### src/rtl/pack_fifo.sv
// Byte-packing / unpacking word FIFO between a byte-wide SCSI side and a word-wide memory side.
// MODE 0 packs bytes into words at the tail; MODE 1 unpacks the head word into bytes.
module pack_fifo #(
  parameter int DEPTH    = 8,
  parameter int BYTES    = 4,
  parameter int AF_LEVEL = DEPTH - 2,
  localparam int W  = 8 * BYTES,
  localparam int AW = $clog2(DEPTH),
  localparam int BW = $clog2(BYTES)
) (
  input  logic          CLK,
  input  logic          RST,
  input  logic          FLUSH,
  input  logic          MODE,
  input  logic          WR_WORD,
  input  logic [W-1:0]  WR_DATA,
  input  logic          WR_BYTE,
  input  logic [7:0]    WR_BDATA,
  input  logic          COMMIT,
  input  logic          LOAD_BPTR,
  input  logic [BW-1:0] BPTR_INIT,
  input  logic          RD_WORD,
  input  logic          RD_BYTE,
  output logic [W-1:0]  RD_DATA,
  output logic [7:0]    RD_BDATA,
  output logic [AW:0]   COUNT,
  output logic          FULL,
  output logic          EMPTY,
  output logic          ALMOST_FULL,
  output logic [BW-1:0] BPTR,
  output logic          BPTR_EQ0,
  output logic          BPTR_LAST,
  output logic          OVF,
  output logic          UNF
);

  localparam logic [AW:0]   FULL_CNT  = (AW+1)'(DEPTH);
  localparam logic [AW:0]   AF_CNT    = (AW+1)'(AF_LEVEL);
  localparam logic [AW:0]   CNT_ONE   = (AW+1)'(1);
  localparam logic [AW-1:0] PTR_ONE   = AW'(1);
  localparam logic [BW-1:0] LANE_ONE  = BW'(1);
  localparam logic [BW-1:0] LAST_LANE = '1;

  logic [W-1:0]  mem [DEPTH];

  logic [AW-1:0] wr_ptr, rd_ptr, wr_ptr_n, rd_ptr_n;
  logic [AW:0]   count, count_n;
  logic [BW-1:0] bptr, bptr_n;
  logic          staged, staged_n;
  logic          ovf, ovf_n, unf, unf_n;

  logic          full, empty, last_lane;
  logic          push, pop, can_push;
  logic          mem_we;
  logic [W-1:0]  mem_wdata;
  logic [W-1:0]  byte_word;

  assign full      = (count == FULL_CNT);
  assign empty     = (count == '0);
  assign last_lane = (bptr == LAST_LANE);

  always_comb begin
    wr_ptr_n  = wr_ptr;
    rd_ptr_n  = rd_ptr;
    count_n   = count;
    bptr_n    = bptr;
    staged_n  = staged;
    ovf_n     = ovf;
    unf_n     = unf;
    push      = 1'b0;
    pop       = 1'b0;
    can_push  = 1'b0;
    mem_we    = 1'b0;
    mem_wdata = WR_DATA;

    // A fresh slot starts from zero so unwritten lanes never leak stale data.
    byte_word = staged ? mem[wr_ptr] : '0;
    byte_word[{bptr, 3'b000} +: 8] = WR_BDATA;

    if (FLUSH) begin
      wr_ptr_n = '0;
      rd_ptr_n = '0;
      count_n  = '0;
      bptr_n   = '0;
      staged_n = 1'b0;
      ovf_n    = 1'b0;
      unf_n    = 1'b0;
    end else begin
      if (RD_WORD) begin
        if (empty) unf_n = 1'b1;
        else       pop   = 1'b1;
      end else if (MODE && RD_BYTE && !LOAD_BPTR) begin
        if (empty) begin
          unf_n = 1'b1;
        end else if (last_lane) begin
          pop    = 1'b1;
          bptr_n = '0;
        end else begin
          bptr_n = bptr + LANE_ONE;
        end
      end

      // A same-cycle pop frees the head slot, so a push on FULL is still legal.
      can_push = !full || pop;

      if (LOAD_BPTR) begin
        bptr_n   = BPTR_INIT;
        staged_n = 1'b0;
      end else if (WR_WORD) begin
        if (can_push) begin
          mem_we   = 1'b1;
          push     = 1'b1;
          staged_n = 1'b0;
        end else begin
          ovf_n = 1'b1;
        end
      end else if (!MODE && WR_BYTE) begin
        if (can_push) begin
          mem_we    = 1'b1;
          mem_wdata = byte_word;
          if (last_lane) begin
            push     = 1'b1;
            bptr_n   = '0;
            staged_n = 1'b0;
          end else begin
            bptr_n   = bptr + LANE_ONE;
            staged_n = 1'b1;
          end
        end else begin
          ovf_n = 1'b1;
        end
      end else if (!MODE && COMMIT && staged) begin
        if (can_push) begin
          push     = 1'b1;
          bptr_n   = '0;
          staged_n = 1'b0;
        end else begin
          ovf_n = 1'b1;
        end
      end

      if (push) wr_ptr_n = wr_ptr + PTR_ONE;
      if (pop)  rd_ptr_n = rd_ptr + PTR_ONE;
      case ({push, pop})
        2'b10:   count_n = count + CNT_ONE;
        2'b01:   count_n = count - CNT_ONE;
        default: count_n = count;
      endcase
    end
  end

  always_ff @(posedge CLK or posedge RST) begin
    if (RST) begin
      wr_ptr <= '0;
      rd_ptr <= '0;
      count  <= '0;
      bptr   <= '0;
      staged <= 1'b0;
      ovf    <= 1'b0;
      unf    <= 1'b0;
    end else begin
      wr_ptr <= wr_ptr_n;
      rd_ptr <= rd_ptr_n;
      count  <= count_n;
      bptr   <= bptr_n;
      staged <= staged_n;
      ovf    <= ovf_n;
      unf    <= unf_n;
    end
  end

  always_ff @(posedge CLK) begin
    if (mem_we) mem[wr_ptr] <= mem_wdata;
  end

  assign RD_DATA     = mem[rd_ptr];
  assign RD_BDATA    = RD_DATA[{bptr, 3'b000} +: 8];
  assign COUNT       = count;
  assign FULL        = full;
  assign EMPTY       = empty;
  assign ALMOST_FULL = (count >= AF_CNT);
  assign BPTR        = bptr;
  assign BPTR_EQ0    = (bptr == '0);
  assign BPTR_LAST   = last_lane;
  assign OVF         = ovf;
  assign UNF         = unf;

endmodule

### config.mk
export PLATFORM = asap7
export DESIGN_NAME = pack_fifo
export DESIGN_NICKNAME = d
export VERILOG_FILES = /design/src/rtl/pack_fifo.sv
export SDC_FILE = /design/constraint.sdc
export NUM_CORES = 1
export LEC_CHECK = 0
export BUFFER_PORTS_ARGS = -buffer_cell BUFx4_ASAP7_75t_R
export CAP_MARGIN = 0
export CORE_MARGIN = 1.5
export CORE_UTILIZATION = 32
export CORNER = TC
export CTS_BUF_LIST = BUFx8_ASAP7_75t_R
export DETAILED_ROUTE_END_ITERATION = 10
export PLACE_DENSITY = 0.52
export SETUP_SLACK_MARGIN = 5.0
export SLEW_MARGIN = 20
export SYNTH_ARGS = -nofsm -noshare
export SYNTH_HDL_FRONTEND = slang
export SYNTH_SLANG_ARGS = --single-unit
export TNS_END_PERCENT = 100
### constraint.sdc
# times in ps, capacitances in fF
create_clock -name CLK -period 350 [get_ports CLK]
set_input_delay 87.5 -clock CLK [delete_from_list [all_inputs] [get_ports CLK]]
set_output_delay 87.5 -clock CLK [all_outputs]
set_load 5 [all_outputs]
After elaboration in Yosys (flattened, before gate mapping)

Memories as Yosys holds them, arrays and structs flattened.
Index checks and enable logic that the tools add are counted.

Register bits after elaboration: 15
Bits in writable memories: 256
Logic and storage cells: 104
Input bits: 52
Output and inout bits: 53
Memories kept: 1

Reductions and logical operators: 19
Mux-type cells: 61
$add $sub $neg: 6
Equal/unequal tests: 6
$lt $le $gt $ge: 1
Shifts and indexed selects: 3

Memory list:

| memory | depth | width | read ports | clocked after memory_dff | wr ports | RTL line | RTL |
|---|---|---|---|---|---|---|---|
| mem    | 8     | 32    | 2          | 0                        | 1        | 44       | `logic [W-1:0] mem [DEPTH];` |

Operators by type and width:

| kind                                                              | number |
|---|---|
| 2-to-1 mux 32 bit                                                 | 6 |
| 2-to-1 mux 1 bit                                                  | 37 |
| bitwise mux 32 bit                                                | 1 |
| variable shift 8 x 7 -> 32 bit, first input constant              | 1 |
| variable part select 32 x 6 -> 8 bit                              | 1 |
| variable part select 8 x 7 -> 32 bit                              | 1 |
| 2-to-1 mux 2 bit                                                  | 11 |
| 2-to-1 mux 3 bit                                                  | 4 |
| case mux 4 bit (2 select lines)                                   | 1 |
| negation 5 -> 7 bit                                               | 1 |
| adder 3 x 1 -> 3 bit, second input constant                       | 2 |
| nonzero test 3 bit                                                | 2 |
| logical AND 1 bit                                                 | 5 |
| inequality test 5 bit, second input constant                      | 1 |
| nonzero test 5 bit                                                | 1 |
| adder 4 x 1 -> 4 bit, second input constant                       | 1 |
| equality test 2 bit, second input constant                        | 2 |
| equality test 4 bit, second input constant                        | 1 |
| greater-or-equal comparator 4 x 3 -> 1 bit, second input constant | 1 |
| logical NOT 4 bit                                                 | 1 |
| 2-to-1 mux 4 bit                                                  | 1 |
| AND reduction 2 bit                                               | 2 |
| nonzero test 2 bit                                                | 2 |
| nonzero test 4 bit                                                | 1 |
| 7 further kinds                                                   | 9 |

Depth between registers and ports, before layout

Gate-level depths: netlist of the first run.

Word-level depth: 16
Depth in mapped cells: 10

Worst setup path after synthesis of the first run

No wires, ideal clock.

Path kind: register -> output
Start point: register rd_ptr[1]
End point: output RD_BDATA[0]
Cell stages (with the launch flop): 10
Arrival time: 300.6 ps
Data required time: 262.5 ps
Path slack: -38.1 ps
Cell sequence: DFFASRHQNx1 BUFx2 BUFx3 BUFx2 NAND2x1 OA211x2 AO21x1 OA21x2 AND2x2 OA31x2

Longest elaborated chain between the ends: 2

RTL lines:

| element                              | RTL line | RTL |
|---|---|---|
| start, declared                      | 46       | `logic [AW-1:0] wr_ptr, rd_ptr, wr_ptr_n, rd_ptr_n;` |
| start signal, assigned               | 163      | `rd_ptr <= rd_ptr_n;` |
| memory read (8 x 32 bit)             | -        |  |
| net RD_DATA[0]                       | 24       | `output logic [W-1:0] RD_DATA,` |
| variable part select 32 x 6 -> 8 bit | 177      | `assign RD_BDATA = RD_DATA[{bptr, 3'b000} +: 8];` |
| end, declared                        | 25       | `output logic [7:0] RD_BDATA,` |

The timed path passes the listed nets, and every way through them passes these cells.

Final worst setup path of the first run

Start point: register rd_ptr[1]
End point: output RD_BDATA[2]

Longest elaborated chain between the ends: 2

RTL lines:

| element                              | RTL line |
|---|---|
| memory read (8 x 32 bit)             | - |
| variable part select 32 x 6 -> 8 bit | 177 |

No other way between the ends.

==> metrics.md, run 1 <==
| Metric | Value |
|---|---|
| Worst Setup Slack, final | `-157 ps` |
| Status | `finished with violations` |
| CTS Buf Count | `37` |
| Worst hold slack | `38.6 ps` |
| Final Hold Fails | `0` |
| Core area | `810 sq um` |
| Initial Utilization | `32.4%` |
| Top Ports | `105` |
| Inst Count DP | `2553` |
| WL M4 | `1140 microns` |
| Die area | `999 sq um` |
| M3 wire len | `4630 microns` |
| Final setup viols | `309` |
| Gr usage total | `10.2%` |
| Fmax | `1970 MHz` |
| Largest net degree at the start of global routing | `74` |
| CP top delay family | `buffers and inverters` |
| First-pass GRT wire length | `12400 microns` |
| Post-DRT Antenna Nets | `0` |
| Max cap viols | `0` |
| Final worst path period share | `145%` |
| Async set-reset flop share out of synthesis | `5.54%` |
| Post-DP HPWL | `5350 microns` |
| Largest fanout on the critical path | `11` |
| Clock Sink Count | `271` |
| CP endpoint kind | `output port` |
| Final slew viol count | `0` |
| Port buffer count | `104` |
| Setup crit start kind | `register` |
| Netlist Area Pre-Place | `262 sq um` |
| Initial DRC count | `443` |
| FP Rows | `105` |
| Worst vdd ir | `3130 uV` |
| Die Wd | `31.6 microns` |
| Yosys warning count | `1` |
| Clk pin slew, worst setup/hold paths | `15 ps` |
| DRT M2 WL | `3450 microns` |
| DR vias/cell | `8.14` |
| Vias in the first global route | `19424` |
| Crit Path Category | `register to output port` |
| Arrival time worst endpoint | `420 ps` |
| Syn Area/Cell | `0.126 sq um` |
| Minimum clock period | `507 ps` |
| Fin cells | `2875` |
| Final nets | `2641` |
| Violated checks | `setup timing` |
| Mapped Cells | `2081` |
| Rel. slew slack | `53.3%` |
| Share of layout cells above drive strength 1 | `50.8%` |
| CTS tree | `done` |
| CTS root buf | `BUFx8` |
| Setup TNS | `-11481 ps` |
| Hold buffer count at cts | `0` |
| Worst-path cell chain | `BUFx6f > BUFx12f > BUFx6f > BUFx12f > NAND2x1 > OA211x2 > OR3x1 > OA21x2 > AO211x2 > OA21x2 > BUFx4` |
| Max Clock Skew | `5.51 ps` |
| Synth Register Bits | `271` |
| Wire per inst | `3.30 microns` |
| # diodes | `0` |
| Hold Crit Class | `input pin to register` |
| Gpl congestion | `0.578` |
| Total number of vias | `23410` |
| Die Height | `31.6 microns` |
| # DRC | `0` |
| RSZ-0062 raised after global routing | `true` |
| Total Wirelength | `9490 microns` |
| Leakage power | `465 nW` |
| Worst skew pair latency | `85 ps` |
| Main synth FF type | `DFFHQNx1` |
| Final global-route overflow total | `0` |
| Sequential area share after synthesis | `30.7%` |
| Area growth syn-to-layout | `39.4%` |
| Router iterations before antenna repair | `5` |
| CP max stage cell | `DFFASRHQNx1` |
| CP required | `263 ps` |
| Least-Margin Pin Slew | `149 ps` |
| Filler instances | `3847` |
| Pwr Density | `10600 nW/um^2` |
| Max incr delay on CP | `59 ps` |
| H-tree Lvls | `2` |
| Buf+Inv Stages, Crit Path | `5` |
| CTS max path bufs | `3` |
| Yosys cell types | `43` |
==> worst reg2reg max path, stage by stage, from the launching register on <==
cell	delay, ps
DFFASRHQNx1	62
BUFx3	24
BUFx6f	22
BUFx12f	20
OR5x2	58
NAND2x2	22
BUFx6f	23
AND5x2	44
BUFx6f	28
BUFx12f	27
BUFx16f	22
NAND2x2	14
OAI22x1	15
==> synthesized netlist by cell type (34+ instances only) <==
library cell | instances | share of area (%)
NAND2x1 | 489 | 16
DFFHQNx1 | 256 | 28
OAI22x1 | 256 | 14
OA211x2 | 235 | 10
INVx1 | 167 | 2.8
BUFx2 | 131 | 3.6
OR3x1 | 105 | 3.5
AO21x1 | 74 | 2.5
NOR2x1 | 50 | 1.7
OA21x2 | 37 | 1.4
AND2x2 | 36 | 1.2
BUFx3 | 36 | 1.2
OR2x2 | 34 | 1.1
==> cell type report <==
| class | count | area [sq um] | area share, % |
|---|---|---|---|
| repair buffers | 663 | 92.2 | 25.2 |
| tie cells | 15 | 0.656 | 0.180 |
| flip-flops and latches | 271 | 80.3 | 22.0 |
| inverters | 169 | 7.51 | 2.06 |
| clock buffers | 48 | 8.40 | 2.30 |
| clock inverters | 15 | 0.685 | 0.188 |
| well taps | 263 | 7.67 | 2.10 |
| multi-input cells | 1431 | 168 | 46.0 |
==> registers in the layout, summed over array words and instances (netlist names) <==
signal and flops:
UNF 1, mem 256, staged 1, COUNT 4
rd_ptr 3, OVF 1, wr_ptr 3, BPTR 2
==> cell usage in the layout, fill, tap and decap left out, drive strengths merged <==
master / synthesis / final
OA22: 1 / 1
OA33: 1 / 1
TIEHI: 1 / 15
AO221: 1 / 1
AO21: 74 / 74
AND5: 7 / 7
AOI221: 1 / 1
OAI22: 256 / 256
BUF: 211 / 711
OA31: 6 / 6
DFFASRHQN: 15 / 15
AO31: 1 / 1
NAND3: 1 / 1
OA21: 37 / 37
AO22: 1 / 1
AOI211: 9 / 9
NAND2: 490 / 491
AOI22: 1 / 1
OAI21: 1 / 1
OR2: 34 / 34
FA: 1 / 1
DFFHQN: 256 / 256
AOI21: 3 / 3
OR4: 3 / 3
AO211: 9 / 9
OA211: 235 / 235
OR5: 1 / 1
AND2: 36 / 36
OR3: 105 / 105
NOR2: 61 / 61
INV: 169 / 184
AND4: 3 / 3
AO32: 26 / 26
XNOR2: 6 / 6
AND3: 18 / 19
==> power by group <==
part,switching [mW],total (mW),leakage (nW),internal [mW]
Clock,0.358,0.827,11.9,0.470
Combinational,0.802,1.80,395,1.00
Sequential,0.113,1.24,58.0,1.12
Total,1.27,3.87,465,2.59
==> path summary, 6_finish.rpt <==
check                             start          end  slack (ps)  cells after the start
setup / recovery              rd_ptr[1]  RD_BDATA[2]        -157                     11
hold / removal             BPTR_INIT[0]      BPTR[0]          39                      2
hold reg to reg               mem[7][4]    mem[7][4]          52                      1
min in group asynchronous           RST      BPTR[1]          45                      2
max in group asynchronous           RST    wr_ptr[2]         276                      2
setup reg to reg                BPTR[0]    mem[5][8]         -46                     12
==> per-layer routing <==
layer / part of all wire [%] / GRT usage (%) / up-vias
M4: 12 / 2.98 / 214
M6: 0.011 / 0 / 2
M7: 0.011 / 0 / -
M1: - / - / 8286
M2: 36 / 23.6 / 13183
M3: 49 / 20.9 / 1721
M5: 2.8 / 2.06 / 4
==> logic make-up (layout without fill, tap and decap cells) <==
kind of cell | count (synthesis) | after routing | share of synthesized area (%)
xor gates and xnor gates | 6 | 6 | 0.367
DFF | 271 | 271 | 30.7
AOI/OAI and AO/OA | 663 | 663 | 32.3
and+or+nand+nor | 759 | 761 | 25.8
adders and majority gates | 1 | 1 | 0.0779
other | 1 | 15 | 0.0167
buffers and inverters | 380 | 895 | 10.8
==> metrics by stage <==
step	worst slack (ps)	instance area (sq um)	power (mW)	util (%)
after floorplan	-21.3	264	2.31	-
after global placement	-74.6	293	2.78	36.2
after detailed placement	-74.8	293	2.79	36.2
after CTS	-158	326	3.67	40.2
after global routing	-167	365	3.97	45.1
final	-157	365	3.87	45.1
==> timing repair <==
action	CTS	global route
gates resized for setup	212	501
setup buffers	65	139
setup endpoints to repair	144	309
pin swaps	33	138
cloned	37	36
(Power assumes the default switching activity.)
==> run 2, diff against run 1 <==
==> constraint.sdc (replaced) <==
# times in ps, capacitances in fF
create_clock -name CLK -period 350 [get_ports CLK]
set_input_delay 35 -clock CLK [delete_from_list [all_inputs] [get_ports CLK]]
set_output_delay 35 -clock CLK [all_outputs]
set_load 5 [all_outputs]
==> run 2 against run 1 <==
The run still ends with setup timing unresolved. Cell count down 9.5%. Via count down 7.7%. Non-clock buffer count down 274. Hold slack worse by 30 ps. Sequential power about the same. Combinational power down 17%. Clock power down 3.7%. Global-route usage down 1.2 points. Sequential share of layout area up 3.5 points. Total power down 8.0%. Core utilization down 6.2 points. Count of clock-buffer cells in the layout down 5. Largest power group unchanged.
==> metrics.md, run 2 (synthesized netlist as in run 1, its figures left out) <==
| Metric | Value |
|---|---|
| H-tree Lvls | `2 (unchanged)` |
| Gr usage total | `9.03% (was 10.2%)` |
| Top Ports | `105 (unchanged)` |
| Arrival time worst endpoint | `416 ps (was 420 ps)` |
| Gpl congestion | `0.575 (was 0.578)` |
| Setup crit start kind | `register (unchanged)` |
| NetSw | `1.21 mW (was 1.27 mW)` |
| Final Hold Fails | `0 (unchanged)` |
| Die Wd | `31.6 microns (unchanged)` |
| Clock share of power | `22.4% (was 21.4%)` |
| # DRC | `0 (unchanged)` |
| Clk pin slew, worst setup/hold paths | `16 ps (was 15 ps)` |
| Largest net degree at the start of global routing | `102 (was 74)` |
| M3 wire len | `4080 microns (was 4630 microns)` |
| Sequential cell area | `80.3 sq um (unchanged)` |
| Post-DP HPWL | `5240 microns (was 5350 microns)` |
| Worst skew pair latency | `87 ps (was 85 ps)` |
| Total number of vias | `21611 (was 23410)` |
| Leakage power | `352 nW (was 465 nW)` |
| CP endpoint kind | `output port (unchanged)` |
| Die area | `999 sq um (unchanged)` |
| Final slew viol count | `0 (unchanged)` |
| Violated checks | `setup timing (unchanged)` |
| RSZ-0062 raised after global routing | `true (unchanged)` |
| WL M4 | `879 microns (was 1140 microns)` |
| Crit Path Category | `register to output port (unchanged)` |
| Max reg flops | `256 (unchanged)` |
| Final nets | `2366 (was 2641)` |
| Initial Utilization | `32.4% (unchanged)` |
| Minimum clock period | `450 ps (was 507 ps)` |
| # diodes | `0 (unchanged)` |
| Largest Register | `mem (unchanged)` |
| Setup TNS | `-2780 ps (was -11481 ps)` |
| Clock Sink Count | `271 (unchanged)` |
| Filler instances | `3975 (was 3847)` |
| Status | `finished with violations (unchanged)` |
| Max cap viols | `0 (unchanged)` |
| Port buffer count | `104 (unchanged)` |
| CTS root buf | `BUFx8 (unchanged)` |
| Pwr Density | `11300 nW/um^2 (was 10600 nW/um^2)` |
| Max Clock Skew | `6.46 ps (was 5.51 ps)` |
| CP required | `315 ps (was 263 ps)` |
| Vias in the first global route | `17956 (was 19424)` |
| Final global-route overflow total | `0 (unchanged)` |
| Die Height | `31.6 microns (unchanged)` |
| Commonest non-fill, non-tap cell in the layout | `NAND2x1 (unchanged)` |
| Commonest cells after routing, fill and taps aside | `425 x NAND2x1, 256 x OAI22x1, 256 x DFFHQNx1, 235 x OA211x2, 179 x INVx1 (was 282 x NAND2x1, 276 x BUFx3, 256 x OAI22x1, 256 x DFFHQNx1, 235 x OA211x2)` |
| Final Cell Area | `315 sq um (was 365 sq um)` |
| CTS tree | `done (unchanged)` |
| Router iterations before antenna repair | `4 (was 5)` |
| First-pass GRT wire length | `11100 microns (was 12400 microns)` |
| Hold Crit Class | `input pin to register (unchanged)` |
| Placed cell area | `279 sq um (was 293 sq um)` |
| Share of layout cells above drive strength 1 | `38.5% (was 50.8%)` |
| FP Rows | `105 (unchanged)` |
| DR vias/cell | `8.30 (was 8.14)` |
| Pint | `2.35 mW (was 2.59 mW)` |
| DRT M2 WL | `3290 microns (was 3450 microns)` |
| Area occupied by multi-input gates | `159 sq um (was 168 sq um)` |
| Least-Margin Pin Slew | `145 ps (was 149 ps)` |
| Worst Setup Slack, final | `-100 ps (was -157 ps)` |
| Final setup viols | `109 (was 309)` |
| Fmax | `2220 MHz (was 1970 MHz)` |
| Final worst path period share | `129% (was 145%)` |
| Core area | `810 sq um (unchanged)` |
| CTS max path bufs | `3 (unchanged)` |
| Rel. slew slack | `54.8% (was 53.3%)` |
| Largest fanout on the critical path | `38 (was 11)` |
| Initial DRC count | `545 (was 443)` |
| Wire per inst | `3.24 microns (was 3.30 microns)` |
| Worst vdd ir | `2930 uV (was 3130 uV)` |
| Sw frac | `33.9% (was 32.9%)` |
| Seq pwr share | `35.6% (was 32.0%)` |
| Post-DRT Antenna Nets | `0 (unchanged)` |
| Max layer used | `M5 (was M7)` |
| Total Wirelength | `8440 microns (was 9490 microns)` |
| CTS Buf Count | `37 (unchanged)` |
| Area growth syn-to-layout | `20.1% (was 39.4%)` |
| Combinational Power Share | `42.0% (was 46.6%)` |
| Worst hold slack | `8.47 ps (was 38.6 ps)` |
## run 2: cell count changes in the layout (fill, tap and decap cells not counted), sizes merged
cell  before  now
BUF      711  432
INV      184  192
AND3      19   18
## run 2: timing repair
item | CTS | global route
gates cloned | 3 | 23
resized for setup | 29 | 228
pin swaps | 2 | 57
setup buffers | 3 | 103
endpoints found under the hold margin | 19 | 0
hold buffers | 6 | 0
endpoints found under the setup margin | 98 | 244
## run 2: final timing paths
check,from,endpoint,slack [ps],cells past startpoint
setup / recovery,rd_ptr[1],RD_BDATA[4],-100,9
max in group asynchronous,RST,wr_ptr[1],312,3
hold / removal,FLUSH,OVF,8,4
hold reg to reg,mem[2][26],mem[2][26],52,1
min in group asynchronous,RST,rd_ptr[0],9,3
setup reg to reg,BPTR[0],mem[3][20],-17,9
## run 2: critical path, cell delays in order, from the launching register on
cell,delay [ps]
DFFASRHQNx1,63
BUFx10,34
BUFx12f,29
NAND2x1,14
OA211x2,37
OR3x1,31
OA21x2,21
AND2x2,21
OA31x2,26
BUFx4,33
## run 2: metrics by stage
step           setup slack, ps  power [mW]  util [%]  cells
2_1_floorplan             6.17        2.31         -   2095
3_3_place_gp             -9.72        2.69      34.4   2401
3_5_place_dp             -9.68        2.69      34.4   2401
4_1_cts                   -103        3.50      35.8   2479
5_1_grt                   -111        3.67      38.9   2603
6_report                  -100        3.56      38.9   2603
## run 2: layout make-up
cell class                      instances  share of cell area, %
Timing Repair Buffer                  389                   16.3
Clock buffer                           43                   2.39
Tap cell                              263                   2.44
Multi-Input combinational cell       1430                   50.4
Sequential cell                       271                   25.5
Tie cell                               15                  0.208
Inverter                              169                   2.37
Clock inverter                         23                  0.384
## run 2: power by group through the flow
stage	registers (mW)	logic (mW)	clock network [mW]
finish	1.27	1.49	0.796
global route	1.28	1.55	0.839
CTS	1.27	1.43	0.802
detailed placement	1.30	1.40	0
global placement	1.29	1.39	0
floorplan	1.28	1.02	0
## run 2: metal layers
| layer | up-vias | track usage, % |
|---|---|---|
| M7 | - | 0 |
| M6 | 0 | 0 |
| M5 | 0 | 1.68 |
| M4 | 154 | 2.53 |
| M3 | 1413 | 18.2 |
| M2 | 12308 | 21.4 |
| M1 | 7736 | - |
==> run 3, diff against run 2 <==
--- a/config.mk
+++ b/config.mk
@@ -14,6 +14,7 @@
 export DETAILED_ROUTE_END_ITERATION = 10
 export PLACE_DENSITY = 0.52
 export SETUP_SLACK_MARGIN = 5.0
+export SKIP_LAST_GASP = 1
 export SLEW_MARGIN = 20
 export SYNTH_ARGS = -nofsm -noshare
 export SYNTH_HDL_FRONTEND = slang
==> constraint.sdc (replaced) <==
# times in ps, capacitances in fF
create_clock -name CLK -period 350 [get_ports CLK]
set_input_delay 52.5 -clock CLK [delete_from_list [all_inputs] [get_ports CLK]]
set_output_delay 52.5 -clock CLK [all_outputs]
set_load 5 [all_outputs]
==> run 3 against run 2 <==
The flow still finishes with violations (setup timing). Wire length increased by 5.0%. Hold slack hardly changed. First-iteration DRC count decreased by 24%. Clock skew fell by 0.60 ps. Critical path type unchanged. Largest cell class unchanged. Highest routed layer unchanged.
==> metrics.md, run 3 (synthesized netlist as in run 1, its figures left out) <==
| Metric | Value |
|---|---|
| Status | `finished with violations (unchanged)` |
| Violated checks | `setup timing (unchanged)` |
| Pwr Density | `10900 nW/um^2 (was 11300 nW/um^2)` |
| Post-DRT Antenna Nets | `0 (unchanged)` |
| First-pass GRT wire length | `11600 microns (was 11100 microns)` |
| Final nets | `2419 (was 2366)` |
| H-tree Lvls | `2 (unchanged)` |
| Leakage power | `367 nW (was 352 nW)` |
| Core area | `810 sq um (unchanged)` |
| Largest fanout on the critical path | `32 (was 38)` |
| Fmax | `2130 MHz (was 2220 MHz)` |
| CTS tree | `done (unchanged)` |
| CTS max path bufs | `3 (unchanged)` |
| Worst Setup Slack, final | `-119 ps (was -100 ps)` |
| CTS root buf | `BUFx8 (unchanged)` |
| Filler instances | `3948 (was 3975)` |
| Minimum clock period | `469 ps (was 450 ps)` |
| NetSw | `1.19 mW (was 1.21 mW)` |
| Final setup viols | `199 (was 109)` |
| Seq pwr share | `36.1% (was 35.6%)` |
| Total Wirelength | `8860 microns (was 8440 microns)` |
| Worst vdd ir | `3100 uV (was 2930 uV)` |
| Inst Count DP | `2440 (was 2401)` |
| Least-Margin Pin Slew | `154 ps (was 145 ps)` |
| Clock share of power | `21.7% (was 22.4%)` |
| Sw frac | `33.7% (was 33.9%)` |
| Worst skew pair latency | `85 ps (was 87 ps)` |
| Crit Path Category | `register to output port (unchanged)` |
| Die Height | `31.6 microns (unchanged)` |
| Clk pin slew, worst setup/hold paths | `16 ps (about the same)` |
| Power Total | `3.52 mW (was 3.56 mW)` |
| Max Clock Skew | `5.86 ps (was 6.46 ps)` |
| Final slew viol count | `0 (unchanged)` |
| Hold Crit Class | `input pin to register (unchanged)` |
| Router iterations before antenna repair | `6 (was 4)` |
| Port buffer count | `104 (unchanged)` |
| Arrival time worst endpoint | `417 ps (was 416 ps)` |
| Worst hold slack | `8.44 ps (was 8.47 ps)` |
| RSZ-0062 raised after global routing | `true (unchanged)` |
| Die area | `999 sq um (unchanged)` |
| Final Hold Fails | `0 (unchanged)` |
| Initial DRC count | `416 (was 545)` |
| Die Wd | `31.6 microns (unchanged)` |
| Finished Core Util | `39.7% (was 38.9%)` |
| Largest Register | `mem (unchanged)` |
| # diodes | `0 (unchanged)` |
| Post-DP HPWL | `5340 microns (was 5240 microns)` |
| Commonest cells after routing, fill and taps aside | `408 x NAND2x1, 256 x OAI22x1, 256 x DFFHQNx1, 235 x OA211x2, 178 x INVx1 (was 425 x NAND2x1, 256 x OAI22x1, 256 x DFFHQNx1, 235 x OA211x2, 179 x INVx1)` |
| DR vias/cell | `8.26 (was 8.30)` |
| # DRC | `0 (unchanged)` |
| Final Cell Area | `322 sq um (was 315 sq um)` |
| CTS Buf Count | `36 (was 37)` |
| Gpl congestion | `0.581 (was 0.575)` |
| Vias in the first global route | `18285 (was 17956)` |
| Final global-route overflow total | `0 (unchanged)` |
| Pint | `2.33 mW (was 2.35 mW)` |
| Largest net degree at the start of global routing | `48 (was 102)` |
| Top Ports | `105 (unchanged)` |
| Gr usage total | `9.42% (was 9.03%)` |
| Wire per inst | `3.34 microns (was 3.24 microns)` |
| Final worst path period share | `134% (was 129%)` |
| Fin cells | `2649 (was 2603)` |
| Max cap viols | `0 (unchanged)` |
| Area growth syn-to-layout | `22.8% (was 20.1%)` |
| Max reg flops | `256 (unchanged)` |
| Total number of vias | `21875 (was 21611)` |
| Setup TNS | `-4715 ps (was -2780 ps)` |
| CP endpoint kind | `output port (unchanged)` |
| CP required | `298 ps (was 315 ps)` |
| Initial Utilization | `32.4% (unchanged)` |
| Pre-CTS WS | `-26.2 ps (was -9.68 ps)` |
| Clock Sink Count | `271 (unchanged)` |
| Rel. slew slack | `51.7% (was 54.8%)` |
| Share of layout cells above drive strength 1 | `40.7% (was 38.5%)` |
| Combinational Power Share | `42.3% (was 42.0%)` |
| FP Rows | `105 (unchanged)` |
| Placed cell area | `282 sq um (was 279 sq um)` |
| Commonest non-fill, non-tap cell in the layout | `NAND2x1 (unchanged)` |
| Setup crit start kind | `register (unchanged)` |
## run 3: critical path: stages, from the launching register on
cell         delay, ps
DFFASRHQNx1         59
BUFx6f              27
BUFx6f              33
NAND2x1             15
OA211x2             36
AO21x1              23
OA21x2              28
AO211x2             29
OA31x2              30
BUFx4               32
## run 3: worst paths after layout
path	from	end	slack, ps	cells after the start
max	rd_ptr[1]	RD_BDATA[5]	-119	9
min	FLUSH	OVF	8	3
max reg2reg	BPTR[0]	mem[3][24]	-24	10
min reg2reg	mem[4][12]	mem[4][12]	52	1
max in group asynchronous	RST	rd_ptr[0]	308	2
min in group asynchronous	RST	OVF	12	2
## run 3: cell type report
cell class | instances | area, sq um | area share (%)
multi-input combinational | 1430 | 160 | 49.8
sequential | 271 | 80.3 | 25.0
timing repair buffer | 443 | 57.4 | 17.8
tap | 263 | 7.67 | 2.38
inverter | 169 | 7.45 | 2.31
clock buffer | 42 | 7.35 | 2.28
clock inverter | 16 | 0.758 | 0.236
tie | 15 | 0.656 | 0.204
## run 3: what timing repair did
| action | in CTS | in global routing |
|---|---|---|
| gates resized for setup | 54 | 243 |
| gates cloned | 12 | 28 |
| pin swaps | 3 | 37 |
| hold endpoints to repair | 2 | 0 |
| hold buffers | 2 | 0 |
| setup endpoints to repair | 110 | 246 |
| setup buffers | 15 | 96 |
## run 3: layer usage
| metal | up-vias | GRT usage, % | routed length (microns) | part of all wire (%) |
|---|---|---|---|---|
| M6 | 0 | 0 | 0 | 0 |
| M4 | 149 | 2.57 | 912 | 10 |
| M5 | 0 | 1.78 | 214 | 2.4 |
| M3 | 1435 | 19.3 | 4320 | 49 |
| M1 | 7835 | - | - | - |
| M2 | 12456 | 21.9 | 3410 | 38 |
| M7 | - | 0 | 0 | 0 |
## run 3: power groups by stage
stage	Sequential, mW	Clock, mW	Combinational [mW]
2_1_floorplan	1.28	0	1.03
3_3_place_gp	1.29	0	1.42
3_5_place_dp	1.30	0	1.42
4_1_cts	1.27	0.767	1.44
5_1_grt	1.28	0.799	1.54
6_report	1.27	0.761	1.49
